The PDK used here is IHP SG13G2 with a modified .lib file: the timing, capacitance and power values were changed, while the .lef, .gds and wire RC files are unchanged. All results below are for the modified .lib, and differ from what the original PDK gives.

<file path="src/rtl/pipe_skid_stage.sv">
// Two-entry skid buffer pipeline stage. in_ready, out_valid, count and out_data
// are all flop outputs, so no input reaches an output combinationally.
module pipe_skid_stage #(
  parameter int WIDTH          = 32,
  parameter bit CLEAR_ON_FLUSH = 1'b1
) (
  input  logic             clock,
  input  logic             resetn,
  input  logic             in_valid,
  output logic             in_ready,
  input  logic [WIDTH-1:0] in_data,
  output logic             out_valid,
  input  logic             out_ready,
  output logic [WIDTH-1:0] out_data,
  input  logic             flush,
  output logic [1:0]       count
);

  typedef enum logic [1:0] {EMPTY = 2'd0, ONE = 2'd1, TWO = 2'd2} state_t;

  state_t           state, state_nxt;
  logic [WIDTH-1:0] main_q, skid_q;
  logic             accept, pop;

  assign accept   = in_valid & in_ready;
  assign pop      = out_valid & out_ready;
  assign out_data = main_q;

  always_comb begin
    state_nxt = state;
    unique case (state)
      EMPTY:   if (accept) state_nxt = ONE;
      ONE: begin
        if (accept && !pop)      state_nxt = TWO;
        else if (!accept && pop) state_nxt = EMPTY;
      end
      TWO:     if (pop) state_nxt = ONE;
      default: state_nxt = EMPTY;
    endcase
    if (flush) state_nxt = EMPTY;
  end

  // Handshake outputs are decoded from the next state and registered.
  always_ff @(posedge clock) begin
    if (!resetn) begin
      state     <= EMPTY;
      out_valid <= 1'b0;
      in_ready  <= 1'b1;
      count     <= 2'd0;
    end else begin
      state     <= state_nxt;
      out_valid <= (state_nxt != EMPTY);
      in_ready  <= (state_nxt != TWO);
      unique case (state_nxt)
        ONE:     count <= 2'd1;
        TWO:     count <= 2'd2;
        default: count <= 2'd0;
      endcase
    end
  end

  always_ff @(posedge clock) begin
    if (!resetn) begin
      main_q <= '0;
      skid_q <= '0;
    end else if (flush) begin
      if (CLEAR_ON_FLUSH) begin
        main_q <= '0;
        skid_q <= '0;
      end
    end else begin
      unique case (state)
        EMPTY: if (accept) main_q <= in_data;
        ONE: begin
          if (accept && pop) main_q <= in_data;
          else if (accept)   skid_q <= in_data;
        end
        TWO:     if (pop) main_q <= skid_q;
        default: ;
      endcase
    end
  end

endmodule

</file>
<file path="config.mk">
export PLATFORM = ihp-sg13g2
export DESIGN_NAME = pipe_skid_stage
export DESIGN_NICKNAME = d
export VERILOG_FILES = /design/src/rtl/pipe_skid_stage.sv
export SDC_FILE = /design/constraint.sdc
export NUM_CORES = 1
export LEC_CHECK = 0
export ABC_AREA = 1
export ABC_CLOCK_PERIOD_IN_PS = 900
export BUFFER_PORTS_ARGS = -buffer_cell sg13g2_buf_2
export CAP_MARGIN = 20
export CORE_ASPECT_RATIO = 1.1
export CORE_MARGIN = 20
export CORE_UTILIZATION = 50
export CTS_CLUSTER_SIZE = 8
export DETAILED_ROUTE_END_ITERATION = 7
export HOLD_SLACK_MARGIN = 0.06
export LIB_FILES = /design/modified/sg13g2_stdcell_typ_1p20V_25C.lib
export PLACE_DENSITY = 0.82
export RECOVER_POWER = 25
export SLEW_MARGIN = 15
export SYNTH_ARGS = -nofsm -noshare
export SYNTH_HDL_FRONTEND = slang
export SYNTH_SLANG_ARGS = --single-unit
export TNS_END_PERCENT = 100
</file>
<file path="constraint.sdc">
create_clock -name clock -period 0.9 [get_ports clock]
set_input_delay 0.045 -clock clock [delete_from_list [all_inputs] [get_ports clock]]
set_output_delay 0.045 -clock clock [all_outputs]
set_load 0.01 [all_outputs]
</file>
<file path="ihp-sg13g2_excerpts/config.mk">
# Excerpt of ihp-sg13g2/config.mk
# The design's config.mk overrides what is set with ?=.
export DONT_USE_CELLS += \
sg13g2_lgcp_1 \
sg13g2_sighold \
sg13g2_slgcp_1 \
sg13g2_dfrbp_2
export MIN_ROUTING_LAYER    ?= Metal2
export MAX_ROUTING_LAYER    ?= Metal5
</file>
<file path="ihp-sg13g2_excerpts/tech.lef">
# Excerpt of ihp-sg13g2/lef/sg13g2_tech.lef
LAYER Metal2
  TYPE ROUTING ;
  DIRECTION VERTICAL ;
  PITCH 0.48 ;
  WIDTH 0.20 ;
END Metal2
LAYER Metal3
  TYPE ROUTING ;
  DIRECTION HORIZONTAL ;
  PITCH 0.42 ;
  WIDTH 0.20 ;
END Metal3
LAYER Metal4
  TYPE ROUTING ;
  DIRECTION VERTICAL ;
  PITCH 0.48 ;
  WIDTH 0.20 ;
END Metal4
LAYER Metal5
  TYPE ROUTING ;
  DIRECTION HORIZONTAL ;
  PITCH 0.42 ;
  WIDTH 0.20 ;
END Metal5
# Excerpt of ihp-sg13g2/lef/sg13g2_stdcell.lef
SITE CoreSite
  CLASS CORE ;
  SIZE 0.48 BY 3.78 ;
END CoreSite
</file>
<file path="ihp-sg13g2_excerpts/setRC.tcl">
# Excerpt of ihp-sg13g2/setRC.tcl
# Resistance in kohm and capacitance in pF, per um of wire. Final timing uses extracted values instead.
set_layer_rc -layer Metal2 -resistance 2.53519E-03 -capacitance 1.69121E-04
set_layer_rc -layer Metal3 -resistance 1.54329E-03 -capacitance 1.82832E-04
set_layer_rc -layer Metal4 -resistance 6.31424E-04 -capacitance 1.66454E-04
set_layer_rc -layer Metal5 -resistance 6.84051E-04 -capacitance 8.57431E-05
set_wire_rc -signal -resistance 2.07259E-03 -capacitance 1.73072E-04
set_wire_rc -clock -resistance 2.48603E-03 -capacitance 1.44812E-04
</file>
<file path="ihp-sg13g2_excerpts/modified/cells.lib">
/* modified .lib (not the original values) */
/* Excerpt of the modified library that the flow read. It holds, for a selection of cell families,
   the type with the most instances after synthesis of the first run. Some cells of the worst setup
   path after synthesis of the first run are included. Delay tables are given for some arcs of that
   path, cut to the rows and columns near its slews and loads. Further tables are examples, with
   their first few index points only. Other cells, attributes and tables are omitted. */
/* /design/modified/sg13g2_stdcell_typ_1p20V_25C.lib (modified) */
library (sg13g2_stdcell_typ_1p20V_25C) {
  delay_model : table_lookup;
  capacitive_load_unit (1,pf);
  leakage_power_unit : "1pW";
  time_unit : "1ns";
  voltage_unit : "1V";
  input_threshold_pct_fall : 50;
  input_threshold_pct_rise : 50;
  nom_voltage : 1.2;
  output_threshold_pct_fall : 50;
  output_threshold_pct_rise : 50;
  slew_lower_threshold_pct_fall : 20;
  slew_lower_threshold_pct_rise : 20;
  slew_upper_threshold_pct_fall : 80;
  slew_upper_threshold_pct_rise : 80;
  power_lut_template (POWER_7x7ds1) {
    variable_1 : input_transition_time;
    variable_2 : total_output_net_capacitance;
  }
  lu_table_template (TIMING_DELAY_7x7ds1) {
    variable_1 : input_net_transition;
    variable_2 : total_output_net_capacitance;
  }
  power_lut_template (passive_POWER_7x1ds1) {
    variable_1 : input_transition_time;
  }
  cell (sg13g2_a21oi_1) {
    area : 9.072;
    cell_leakage_power : 68.6862;
    pin (Y) {
      direction : "output";
      function : "!((A1*A2)+B1)";
      timing () {
        related_pin : "A1";
        timing_sense : negative_unate;
        timing_type : combinational;
        cell_rise (TIMING_DELAY_7x7ds1) {
          index_1 ("0.0186, 0.0966");
          index_2 ("0.001, 0.0234");
          values ( \
            "0.0333062, 0.126879", \
            "0.0515799, 0.149925" \
          );
        }
      }
      internal_power () {
        related_pin : "B1";
        rise_power (POWER_7x7ds1) {
          index_1 ("0.0186, 0.0966, 0.174");
          index_2 ("0.001, 0.0234");
          values ( \
            "0.00176382, 0.00211574", \
            "0.00171707, 0.00192001", \
            "0.00183819, 0.0018598" \
          );
        }
      }
    }
    pin (A1) {
      direction : "input";
      capacitance : 0.00334545;
      rise_capacitance : 0.00331437;
      fall_capacitance : 0.00337653;
    }
    pin (A2) {
      direction : "input";
      capacitance : 0.00338493;
      rise_capacitance : 0.00343636;
      fall_capacitance : 0.00333351;
    }
    pin (B1) {
      direction : "input";
      capacitance : 0.0031949;
      rise_capacitance : 0.00327317;
      fall_capacitance : 0.00311665;
    }
  }
  cell (sg13g2_buf_2) {
    area : 9.072;
    cell_leakage_power : 125.266;
    pin (X) {
      direction : "output";
      function : "A";
    }
    pin (A) {
      direction : "input";
      capacitance : 0.00259307;
      rise_capacitance : 0.00263637;
      fall_capacitance : 0.00254976;
    }
  }
  cell (sg13g2_buf_8) {
    area : 23.5872;
    pin (X) {
      direction : "output";
      function : "A";
      timing () {
        related_pin : "A";
        timing_sense : positive_unate;
        timing_type : combinational;
        cell_rise (TIMING_DELAY_7x7ds1) {
          index_1 ("0.0966, 0.174");
          index_2 ("0.001, 0.1872, 0.312");
          values ( \
            "0.0889946, 0.15931, 0.200842", \
            "0.112362, 0.184543, 0.225986" \
          );
        }
      }
    }
    pin (A) {
      direction : "input";
      capacitance : 0.00848012;
      rise_capacitance : 0.00862176;
      fall_capacitance : 0.00833849;
    }
  }
  cell (sg13g2_dfrbpq_1) {
    area : 48.9888;
    cell_leakage_power : 372.677;
    pin (Q) {
      direction : "output";
      function : "IQ";
      timing () {
        related_pin : "CLK";
        timing_sense : non_unate;
        timing_type : rising_edge;
        cell_rise (TIMING_DELAY_7x7ds1) {
          index_1 ("0.0186, 0.0966");
          index_2 ("0.001, 0.0234");
          values ( \
            "0.123486, 0.175029", \
            "0.153168, 0.205165" \
          );
        }
      }
    }
    pin (CLK) {
      direction : "input";
      capacitance : 0.00401604;
      rise_capacitance : 0.00430556;
      fall_capacitance : 0.00367826;
      internal_power () {
        rise_power (passive_POWER_7x1ds1) {
          index_1 ("0.0186, 0.0966");
          values ( \
            "0.00905838, 0.00874161" \
          );
        }
      }
    }
    pin (D) {
      direction : "input";
      capacitance : 0.00205845;
      rise_capacitance : 0.00204382;
      fall_capacitance : 0.00207309;
    }
    pin (RESET_B) {
      direction : "input";
      capacitance : 0.00737566;
      rise_capacitance : 0.00739006;
      fall_capacitance : 0.00736365;
    }
    ff (IQ,IQN) {
      clear : "RESET_B'";
      clocked_on : "CLK";
      next_state : "D";
    }
  }
  cell (sg13g2_inv_1) {
    area : 5.4432;
    cell_leakage_power : 66.7834;
    pin (Y) {
      direction : "output";
      function : "!(A)";
      timing () {
        related_pin : "A";
        timing_sense : negative_unate;
        timing_type : combinational;
        cell_fall (TIMING_DELAY_7x7ds1) {
          index_1 ("0.0186, 0.0966");
          index_2 ("0.001, 0.0234");
          values ( \
            "0.0107373, 0.03896", \
            "0.0214295, 0.063639" \
          );
        }
      }
    }
    pin (A) {
      direction : "input";
      capacitance : 0.00309685;
      rise_capacitance : 0.00315274;
      fall_capacitance : 0.00304097;
    }
  }
  cell (sg13g2_nand2_1) {
    area : 7.2576;
    cell_leakage_power : 53.6221;
    pin (Y) {
      direction : "output";
      function : "!(A*B)";
      timing () {
        related_pin : "A";
        timing_sense : negative_unate;
        timing_type : combinational;
        cell_fall (TIMING_DELAY_7x7ds1) {
          index_1 ("0.0186, 0.0966, 0.174");
          index_2 ("0.001, 0.0234");
          values ( \
            "0.0211045, 0.0868994", \
            "0.0370518, 0.115919", \
            "0.0460409, 0.140839" \
          );
        }
      }
    }
    pin (A) {
      direction : "input";
      capacitance : 0.00389601;
      rise_capacitance : 0.00395231;
      fall_capacitance : 0.0038397;
    }
    pin (B) {
      direction : "input";
      capacitance : 0.00402046;
      rise_capacitance : 0.00417964;
      fall_capacitance : 0.00386127;
    }
  }
  cell (sg13g2_nor2_1) {
    area : 7.2576;
    cell_leakage_power : 50.5833;
    pin (Y) {
      direction : "output";
      function : "!(A+B)";
      internal_power () {
        related_pin : "B";
        rise_power (POWER_7x7ds1) {
          index_1 ("0.0186, 0.0966");
          index_2 ("0.001, 0.0234");
          values ( \
            "0.00169615, 0.0020134", \
            "0.00163281, 0.00182107" \
          );
        }
      }
    }
    pin (A) {
      direction : "input";
      capacitance : 0.00307109;
      rise_capacitance : 0.0030423;
      fall_capacitance : 0.00309987;
    }
    pin (B) {
      direction : "input";
      capacitance : 0.00294825;
      rise_capacitance : 0.0030227;
      fall_capacitance : 0.00287379;
    }
  }
  cell (sg13g2_nor2_2) {
    area : 10.8864;
    pin (Y) {
      direction : "output";
      function : "!(A+B)";
      timing () {
        related_pin : "B";
        timing_sense : negative_unate;
        timing_type : combinational;
        cell_rise (TIMING_DELAY_7x7ds1) {
          index_1 ("0.0186, 0.0966");
          index_2 ("0.001, 0.0234, 0.039, 0.0648, 0.108");
          values ( \
            "0.0180153, 0.057604, 0.0840855, 0.127461, 0.199859", \
            "0.0299192, 0.0772804, 0.104356, 0.148036, 0.220639" \
          );
        }
      }
    }
    pin (A) {
      direction : "input";
      capacitance : 0.00586135;
      rise_capacitance : 0.00581518;
      fall_capacitance : 0.00590753;
    }
    pin (B) {
      direction : "input";
      capacitance : 0.00566036;
      rise_capacitance : 0.00580863;
      fall_capacitance : 0.00551209;
    }
  }
  cell (sg13g2_nor3_1) {
    area : 9.072;
    pin (Y) {
      direction : "output";
      function : "!(A+B+C)";
      timing () {
        related_pin : "B";
        timing_sense : negative_unate;
        timing_type : combinational;
        cell_rise (TIMING_DELAY_7x7ds1) {
          index_1 ("0.0186, 0.0966");
          index_2 ("0.001, 0.0234");
          values ( \
            "0.0413707, 0.156696", \
            "0.0559601, 0.173359" \
          );
        }
      }
    }
    pin (A) {
      direction : "input";
      capacitance : 0.00304109;
      rise_capacitance : 0.00299983;
      fall_capacitance : 0.00308234;
    }
    pin (B) {
      direction : "input";
      capacitance : 0.00305248;
      rise_capacitance : 0.00304278;
      fall_capacitance : 0.0030622;
    }
    pin (C) {
      direction : "input";
      capacitance : 0.00292775;
      rise_capacitance : 0.00300594;
      fall_capacitance : 0.00284955;
    }
  }
  cell (sg13g2_tiehi) {
    area : 7.2576;
    cell_leakage_power : 31.3557;
    pin (L_HI) {
      direction : "output";
      function : "1";
    }
  }
}
</file>
Results with the modified .lib:
; Word-level counts from Yosys, hierarchy flattened
; Cells that the tools add are included.
[word_totals]
in_bits = 37
out_inout_bits = 36
word_cells = 40
register_bits = 70
[classes]
muxes = 11
bitwise = 4
eq_ne = 8
reduce_logical = 11
[ops]
columns = op, count
row1 = 2-to-1 mux 32 bit, 3
row2 = one-hot mux 32 bit (3 select lines), 1
row3 = 2-to-1 mux 2 bit, 5
row4 = inequality test 2 bit (second input constant), 4
row5 = one-hot mux 2 bit (3 select lines), 1
row6 = == test 2 x 1 -> 1 bit (second input constant), 2
row7 = == test 2 bit (second input constant), 2
row8 = one-hot mux 2 bit (2 select lines), 1
row9 = AND reduction 4 bit, 1
row10 = logical AND 1 bit, 3
row11 = AND reduction 3 bit, 1
row12 = nonzero test 3 bit, 1
row13 = bitwise AND 1 bit, 2
row14 = zero test 1 bit, 2
row15 = zero test 2 bit, 1
row16 = NOT 1 bit, 2
row17 = nonzero test 2 bit, 1
row18 = OR reduction 2 bit, 1

; Longest topological paths before layout
; Gate-level depths: netlist of the first run.
[depth]
ltp_word = 9
ltp_mapped = 9
depth_no_buf = 9

; Worst setup path before layout of the first run
; No wires, ideal clock.
[synth_timing]
path_kind = flip-flop to flip-flop
startpoint = register in_ready
endpoint = register skid_q[23]
stages_incl_launch_ff = 8
t_arrival_ps = 522
period_less_slack_ps = 619
slack_ps = 281
path_cell_list = dfrbpq_1 > inv_1 > nor2_2 > nand2_1 > nor2_2 > buf_8 > nor2_1 > nor3_1
[synth_via]
elab_chain_cells = 4
[synth_rtl]
columns = item, line_no
row1 = start: declaration, 10  ; output logic in_ready,
row2 = start signal: assignment, 53  ; in_ready <= (state_nxt != TWO);
row3 = bitwise AND 1 bit *, 25  ; assign accept = in_valid & in_ready;
row4 = logical AND 1 bit, 75  ; if (accept && pop) main_q <= in_data;
row5 = NOT 1 bit (no line), n/a
row6 = AND reduction 3 bit (no line) *, n/a
row7 = end signal: assignment, 76  ; else if (accept) skid_q <= in_data;
row8 = end: declaration, 22  ; logic [WIDTH-1:0] main_q, skid_q;
; Every way passes the cells marked *; elsewhere a longest branch is shown, timed or not.
; A chain may end at the register's enable or synchronous reset.

; Final worst setup path of the first run
[layout_timing]
startpoint = register state[1]
endpoint = register main_q[20], in the netlist out_data[20]
[layout_via]
elab_chain_cells = 3
word_cells_on_any_way = 9
cone_classes = eq/ne (5) / mux (1) / reduce/logical (3)
[layout_rtl]
columns = item, line_no
row1 = start: declaration, 21  ; state_t state, state_nxt;
row2 = start signal: assignment, 51  ; state <= state_nxt;
row3 = "== test 2 x 1 -> 1 bit, or another cell as far along", 72  ; unique case (state)
row4 = inequality test 2 bit (no line) or nonzero test 3 bit (tied branches), n/a
row5 = AND reduction 4 bit (no line), n/a
row6 = end signal: assignment, 73  ; EMPTY: if (accept) main_q <= in_data;
row7 = end signal: assignment, 75
row8 = end signal: assignment, 78  ; TWO: if (pop) main_q <= skid_q;
row9 = end: declaration, 22
; Several ways; a longest one is shown, not always the timed one.

; Cells and area after synthesis of the first run, for the excerpt's cell types
[synth_cells_by_type]
columns = cell, count, total_area_um2
row1 = nor2_1, 77, 558.8
row2 = dfrbpq_1, 70, 3429.2
row3 = nor3_1, 68, 616.9
row4 = a21oi_1, 32, 290.3
row5 = buf_2, 10, 90.7
row6 = inv_1, 9, 49.0
row7 = buf_8, 8, 188.7
row8 = nand2_1, 6, 43.5
row9 = nor2_2, 5, 54.4
row10 = tiehi, 1, 7.3
row11 = other types (7), 113, 1279.2
row12 = all cells, 399, 6608.0

; Cell delays on the worst setup path before layout of the first run
; No wires, ideal clock.
[synth_path_start]
path_kind = flip-flop to flip-flop
launch_clk_at_ns = 0.0000
[synth_path_arcs]
columns = cell, arc, edge_in_out, input_transition_ns, load_pF, cell_delay_ns, out_arrival_ns
row1 = dfrbpq_1, CLK -> Q, rise -> rise, 0.0000, 0.0173, 0.1539, 0.1539
row2 = inv_1, A -> Y, rise -> fall, 0.0631, 0.0055, 0.0241, 0.1780
row3 = nor2_2, B -> Y, fall -> rise, 0.0171, 0.0070, 0.0283, 0.2064
row4 = nand2_1, A -> Y, rise -> fall, 0.0269, 0.0110, 0.0529, 0.2592
row5 = nor2_2, B -> Y, fall -> rise, 0.0520, 0.0412, 0.0964, 0.3556
row6 = buf_8, A -> X, rise -> rise, 0.1079, 0.0302, 0.1035, 0.4591
row7 = nor2_1, B -> Y, rise -> fall, 0.0308, 0.0031, 0.0176, 0.4768
row8 = nor3_1, B -> Y, fall -> rise, 0.0132, 0.0020, 0.0457, 0.5225
[synth_capture]
t_arrival_ns = 0.5225
t_required_ns = 0.8032
slack_ns = 0.2808

Results with the modified .lib:
==> results of run 1 <==
## synthesized netlist by cell type, drive strengths merged
| library cell | instances | area share (%) |
|---|---|---|
| buf | 30 | 6.4 |
| nand2b | 1 | 0.14 |
| nor2 | 82 | 9.3 |
| nor3 | 98 | 17 |
| inv | 11 | 0.96 |
| nand2 | 6 | 0.66 |
| tiehi | 1 | 0.11 |
| a21oi | 32 | 4.4 |
| nor2b | 68 | 9.4 |
| dfrbpq | 70 | 52 |
## through the flow
stage / TNS [ns] / hold slack [ns] / std cells / util, %
floorplan: 0 / 0.104 / 468 / -
global placement: 0 / 0.176 / 560 / 60.4
detailed placement: 0 / 0.177 / 561 / 60.5
CTS: 0 / 0.202 / 626 / 69.5
global route: -0.00178 / 0.188 / 626 / 69.2
finish: 0 / 0.218 / 626 / 69.2
## cell type report
cell class | instances | share of cell area (%)
inverters | 11 | 0.715
tie cells | 70 | 5.72
multi-input cells | 287 | 30.3
flip-flops and latches | 70 | 38.7
clock buffers | 27 | 6.05
repair buffers | 161 | 18.5
## worst max-delay path: stages (launching register included)
cell	delay, ns
dfrbpq_1	0.16
inv_2	0.03
nor2_2	0.04
buf_2	0.10
buf_2	0.09
buf_1	0.14
nor2b_1	0.03
a21oi_1	0.05
nor2b_1	0.08
nor3_2	0.02
## flip-flops by register name (all words and copies together) (netlist names)
signal	cells
out_valid	1
out_data	32
skid_q	32
in_ready	1
state	2
count	2
## per-layer routing
layer	up-vias	global-route usage [%]	part of all wire, %
Metal5	-	0	0
Metal3	88	10.9	39
Metal2	1391	21.7	57
Metal1	1745	-	-
Metal4	0	0.0945	3.8
## worst max path at each step
stage / from / endpoint / slack (ns) / cells after the start
floorplan: in_ready / skid_q[23] / 0.28 / 7
detailed placement: state[1] / out_data[20] / 0.08 / 9
CTS: out_valid / out_valid / 0.02 / 9
global route: in_ready / out_valid / -0.002 / 10
finish: state[1] / out_data[20] / 0.06 / 9
global placement: in_ready / out_data[5] / 0.13 / 8
## power by group through the flow
stage                     Combinational (mW)  Sequential, mW  Clock, mW
after CTS                              0.584            3.58       2.07
after global routing                   0.657            3.59       2.22
after floorplan                        0.352            3.62          0
after detailed placement               0.517            3.62          0
final                                  0.588            3.58       2.04
after global placement                 0.500            3.61          0
## logic make-up (layout without fill, tap and decap cells)
| kind of cell | Yosys count | in the layout | synth area share [%] |
|---|---|---|---|
| AND/OR/NAND/NOR | 255 | 255 | 36.2 |
| AO/OA/AOI/OAI | 32 | 32 | 4.39 |
| buffers and inverters | 41 | 199 | 7.39 |
| flip-flops | 70 | 70 | 51.9 |
| other | 1 | 70 | 0.110 |
## repair_timing
action | in CTS | in global routing
setup buffers | 0 | 0
setup endpoints to repair | 0 | 4
hold buffers | 38 | 0
endpoints found under the hold margin | 70 | 0
resized for setup | 0 | 5
==> impl_metrics.toml, run 1 <==
[outcome]
run_status = "finished with violations"
violations = "fanout limit"

[global_routing]
antenna_found_initial = 0
grt_pass1_vias = 3188
grt_overflow = 0
grt_first_pass_wirelength_um = 21100
grt_max_degree = 17
grt_util_all_layers_pct = 7.89

[pwr]
power_density_nw_per_um2 = 700
p_seq_share_pct = 57.7
power_leakage_nw = 180
pwr-share-clk_pct = 32.9
switching_share_pct = 23.4
power_mw = 6.21
comb_power_share_pct = 9.5
switchingPower_mw = 1.46
ir_worst_vdd_v = 0.00728
intPower_mw = 4.76

[worst_setup_path]
cp_max_fo = 8
rr_startpoint = "state[1]"
timing.rr.end = "out_data[20]"
r2r_cells = 9
cp.arrival_ns = 1.07
crit_required_ns = 1.13
crit_type = "reg2reg"
worst_setup_path_start_kind = "register"
reg2reg_slack_ns = 0.06
endpoint_kind = "register"

[layout]
layout_commonest_cell = "nor2_1"
final_area_um2 = 8880
seq_area_um2 = 3430
n_antenna_cell = 0
fill_cells = 625
multi_input_comb_area_um2 = 2690
drive_gt1_share_pct = 20.0
most-common-layout-cells = "nor2_1 (76), tiehi (70), nor3_1 (68), dfrbpq_1 (68)"
final_net_count = 655
area_growth_pct = 34.3

[synthesis]
ys_ff_latch = 70
synth.cell_area_um2 = 6610
syn_avg_cell_area_um2 = 16.6
yosys_warnings = 1
synthCells = 399
synth_cell_types = 17
yosysSeqAreaShare_pct = 51.9

[floorplan]
die_w_um = 150
core-area_um2 = 12800
die_area_um2 = 24000
die_h_um = 161
rows = 31
initial_core_util_pct = 51.5
n_tap_cell = 0
io_pins = 73

[clock_tree]
clkLatencyLatePin_ns = 0.32
clockBufferDepth = 2
cts.htree.levels = 4
cts_tree = "built"
clkTransAtPathRegs_ns = 0.03
clock_sinks = 70
cts-root-buf = "buf_4"
numCtsBuffers = 17

[sta]
finalCritPeriodShare_pct = 93.1
tightest_slew_ns = 0.226
fmax_ghz = 1.19
skew_ns = 0.00532
finalHoldViolations = 0
setup_violations = 0
slew_headroom_pct = 91.0
slew_violations = 0
drv_fanout = 1
worst_slack_ns = 0.0620
period_minus_slack_ns = 0.838

[detailed_routing]
vias_per_cell = 5.15
wl_metal4_um = 514
drc = 0
drtPass1Iterations = 4
drt_iter0_drc = 186
num_vias = 3224
wl_um = 13500
routedWlPerCell_um = 21.6
wl_metal2_um = 7730
wl_metal3_um = 5260
ant_nets = 0

[min_path]
hp-class = "in2reg"
whs_path_depth = 3
hp-start = "resetn"
holdPathEnd = "out_valid"

[job]
cap_violations = 0

[placement]
place_area_um2 = 7750
hpwl_um = 10000
port-buffer-count = 72
gp_congestion = 0.494
pre_cts_ws_ns = 0.0775
Power figures use the tool's default switching activity.
==> inputs of run 2 (changes only) <==
--- a/config.mk
+++ b/config.mk
@@ -16,7 +16,7 @@
 export DETAILED_ROUTE_END_ITERATION = 7
 export HOLD_SLACK_MARGIN = 0.06
 export LIB_FILES = /design/modified/sg13g2_stdcell_typ_1p20V_25C.lib
-export PLACE_DENSITY = 0.82
+export PLACE_DENSITY = 0.8
 export RECOVER_POWER = 25
 export SLEW_MARGIN = 15
 export SYNTH_ARGS = -nofsm -noshare
Results with the modified .lib:
==> run 2 against run 1 <==
Against the previous run: the flow still finishes with violations (fanout limit); maximum frequency is 0.13% higher; via count is 0.59% lower; cell count is 1.1% lower; die area stayed put; worst hold slack about the same; wire length fell by 4.2%; worst setup slack better by 0.0011 ns; core utilization shrank 0.16 points; sequential power barely moved; critical path type unchanged; largest power group unchanged; highest routed layer unchanged.
==> impl_metrics.toml, run 2 (synthesis results as in run 1) <==
[floorplan]
die_w_um = 150
initial_core_util_pct = 51.5
die_h_um = 161
n_tap_cell = 0
rows = 31
die_area_um2 = 24000
io_pins = 73
core-area_um2 = 12800

[clock_tree]
cts.htree.levels = 4
numCtsBuffers = 17
cts_tree = "built"
clockBufferDepth = 2
clkLatencyLatePin_ns = 0.32
clkTransAtPathRegs_ns = 0.03
clock_sinks = 70
cts-root-buf = "buf_4"

[min_path]
hp-start = "in_data[22]"
hp-class = "in2reg"

[worst_setup_path]
crit_required_ns = 1.13
reg2reg_slack_ns = 0.06
crit_slowest_cell = "dlygate4sd3_1"
endpoint = "out_valid"
cp.arrival_ns = 1.07
cp_max_fo = 3
crit_type = "reg2reg"
worst_path_dominant_cell_family = "buffers and inverters"
crit_start = "out_valid"
slowest_delay_ns = 0.35
timing.rr.end = "out_valid"
cp_common_cell = "nor2_1"
endpoint_kind = "register"
path_depth = 10
path_cells = "inv_1 -> nor2_1 -> nor2_2 -> nor2_1 -> nor2_1 -> dlygate4sd3_1 -> inv_1 -> nor2_1 -> nor2_1 -> nor2b_1"
worst_setup_path_start_kind = "register"
r2r_cells = 10
crit_buf_inv = 3
rr_startpoint = "out_valid"

[layout]
area_growth_pct = 34.0
layout_commonest_cell = "nor2_1"
layout.cells.non_filler = 619
final_area_um2 = 8860
final_net_count = 648
drive_gt1_share_pct = 20.7
n_antenna_cell = 0
most-common-layout-cells = "nor2_1 (76), tiehi (70), dfrbpq_1 (69)"
finish.utilization_pct = 69.1

[pwr]
switchingPower_mw = 1.43
power_leakage_nw = 180
comb_power_share_pct = 9.5
pwr-share-clk_pct = 32.7
p_seq_share_pct = 57.8
ir_worst_vdd_v = 0.00737
power_mw = 6.19
switching_share_pct = 23.1
intPower_mw = 4.76
power_density_nw_per_um2 = 699

[job]
cap_violations = 0

[sta]
slew_violations = 0
period_minus_slack_ns = 0.837
rsz0062_at_grt = "false"
skew_ns = 0.00358
holdWs_ns = 0.218
tns_ns = 0
drv_fanout = 1
finalHoldViolations = 0
worst_slack_ns = 0.0631
finalCritPeriodShare_pct = 93.0
slew_headroom_pct = 91.7
fmax_ghz = 1.19
tightest_slew_ns = 0.208
setup_violations = 0

[placement]
hpwl_um = 9720
gp_congestion = 0.503
port-buffer-count = 72
placed_cells = 554
pre_cts_ws_ns = 0.123
place_area_um2 = 7740

[detailed_routing]
top_layer = "Metal4"
drc = 0
drt_iter0_drc = 161
drtPass1Iterations = 4
wl_metal3_um = 5070
routedWlPerCell_um = 20.9
wl_metal4_um = 375
wl_metal2_um = 7490
wl_um = 12900
num_vias = 3205
vias_per_cell = 5.18
ant_nets = 0

[global_routing]
grt_pass1_vias = 3223
grt_max_degree = 17
grt_util_all_layers_pct = 7.71
grt_first_pass_wirelength_um = 20700
grt_overflow = 0
antenna_found_initial = 0

[outcome]
violations = "fanout limit"
run_status = "finished with violations"
[run 2: changes by cell type in the layout (fill, tap and decap cells not counted)]
cell      previous run  this run
buf_8               18        19
buf_2               54        55
dfrbpq_1            68        69
buf_4               11        13
dfrbpq_2             2         1
buf_1               67        56
[run 2: how the worst min path moves through the flow]
stage                             to  slack [ns]  cells after the start
after floorplan            out_valid        0.10                      1
final                     skid_q[22]        0.22                      4
after CTS                  out_valid        0.20                      3
after detailed placement   out_valid        0.18                      2
after global routing       out_valid        0.20                      3
after global placement     out_valid        0.18                      2
[run 2: per-layer routing]
layer | track usage [%] | up-vias
Metal1 | - | 1727
Metal2 | 21.5 | 1410
Metal3 | 10.5 | 68
Metal4 | 0.0567 | 0
Metal5 | 0 | -
[run 2: timing repair]
action / CTS / global route
resized for setup: 0 / 3
endpoints found under the hold margin: 70 / 0
setup endpoints to repair: 0 / 3
setup buffers: 0 / 0
hold buffers: 38 / 0
[run 2: area by class of cell]
class | count | area (µm²)
clock buffer | 27 | 537
fill | 626 | 3970
inverter | 11 | 63.5
multi-input combinational | 287 | 2690
sequential | 70 | 3430
tie | 70 | 508
timing repair buffer | 154 | 1630
[run 2: power by group through the flow]
stage / logic [mW] / clock network (mW) / registers [mW]
after floorplan: 0.352 / 0 / 3.62
after global placement: 0.504 / 0 / 3.61
after detailed placement: 0.518 / 0 / 3.61
after CTS: 0.585 / 2.07 / 3.58
after global routing: 0.656 / 2.19 / 3.58
final: 0.586 / 2.03 / 3.58
[run 2: tightest hold or removal path: stages]
cell and delay [ns]:
dlygate4sd3_1 0.34, buf_2 0.07, nor2_1 0.03, nor3_1 0.02
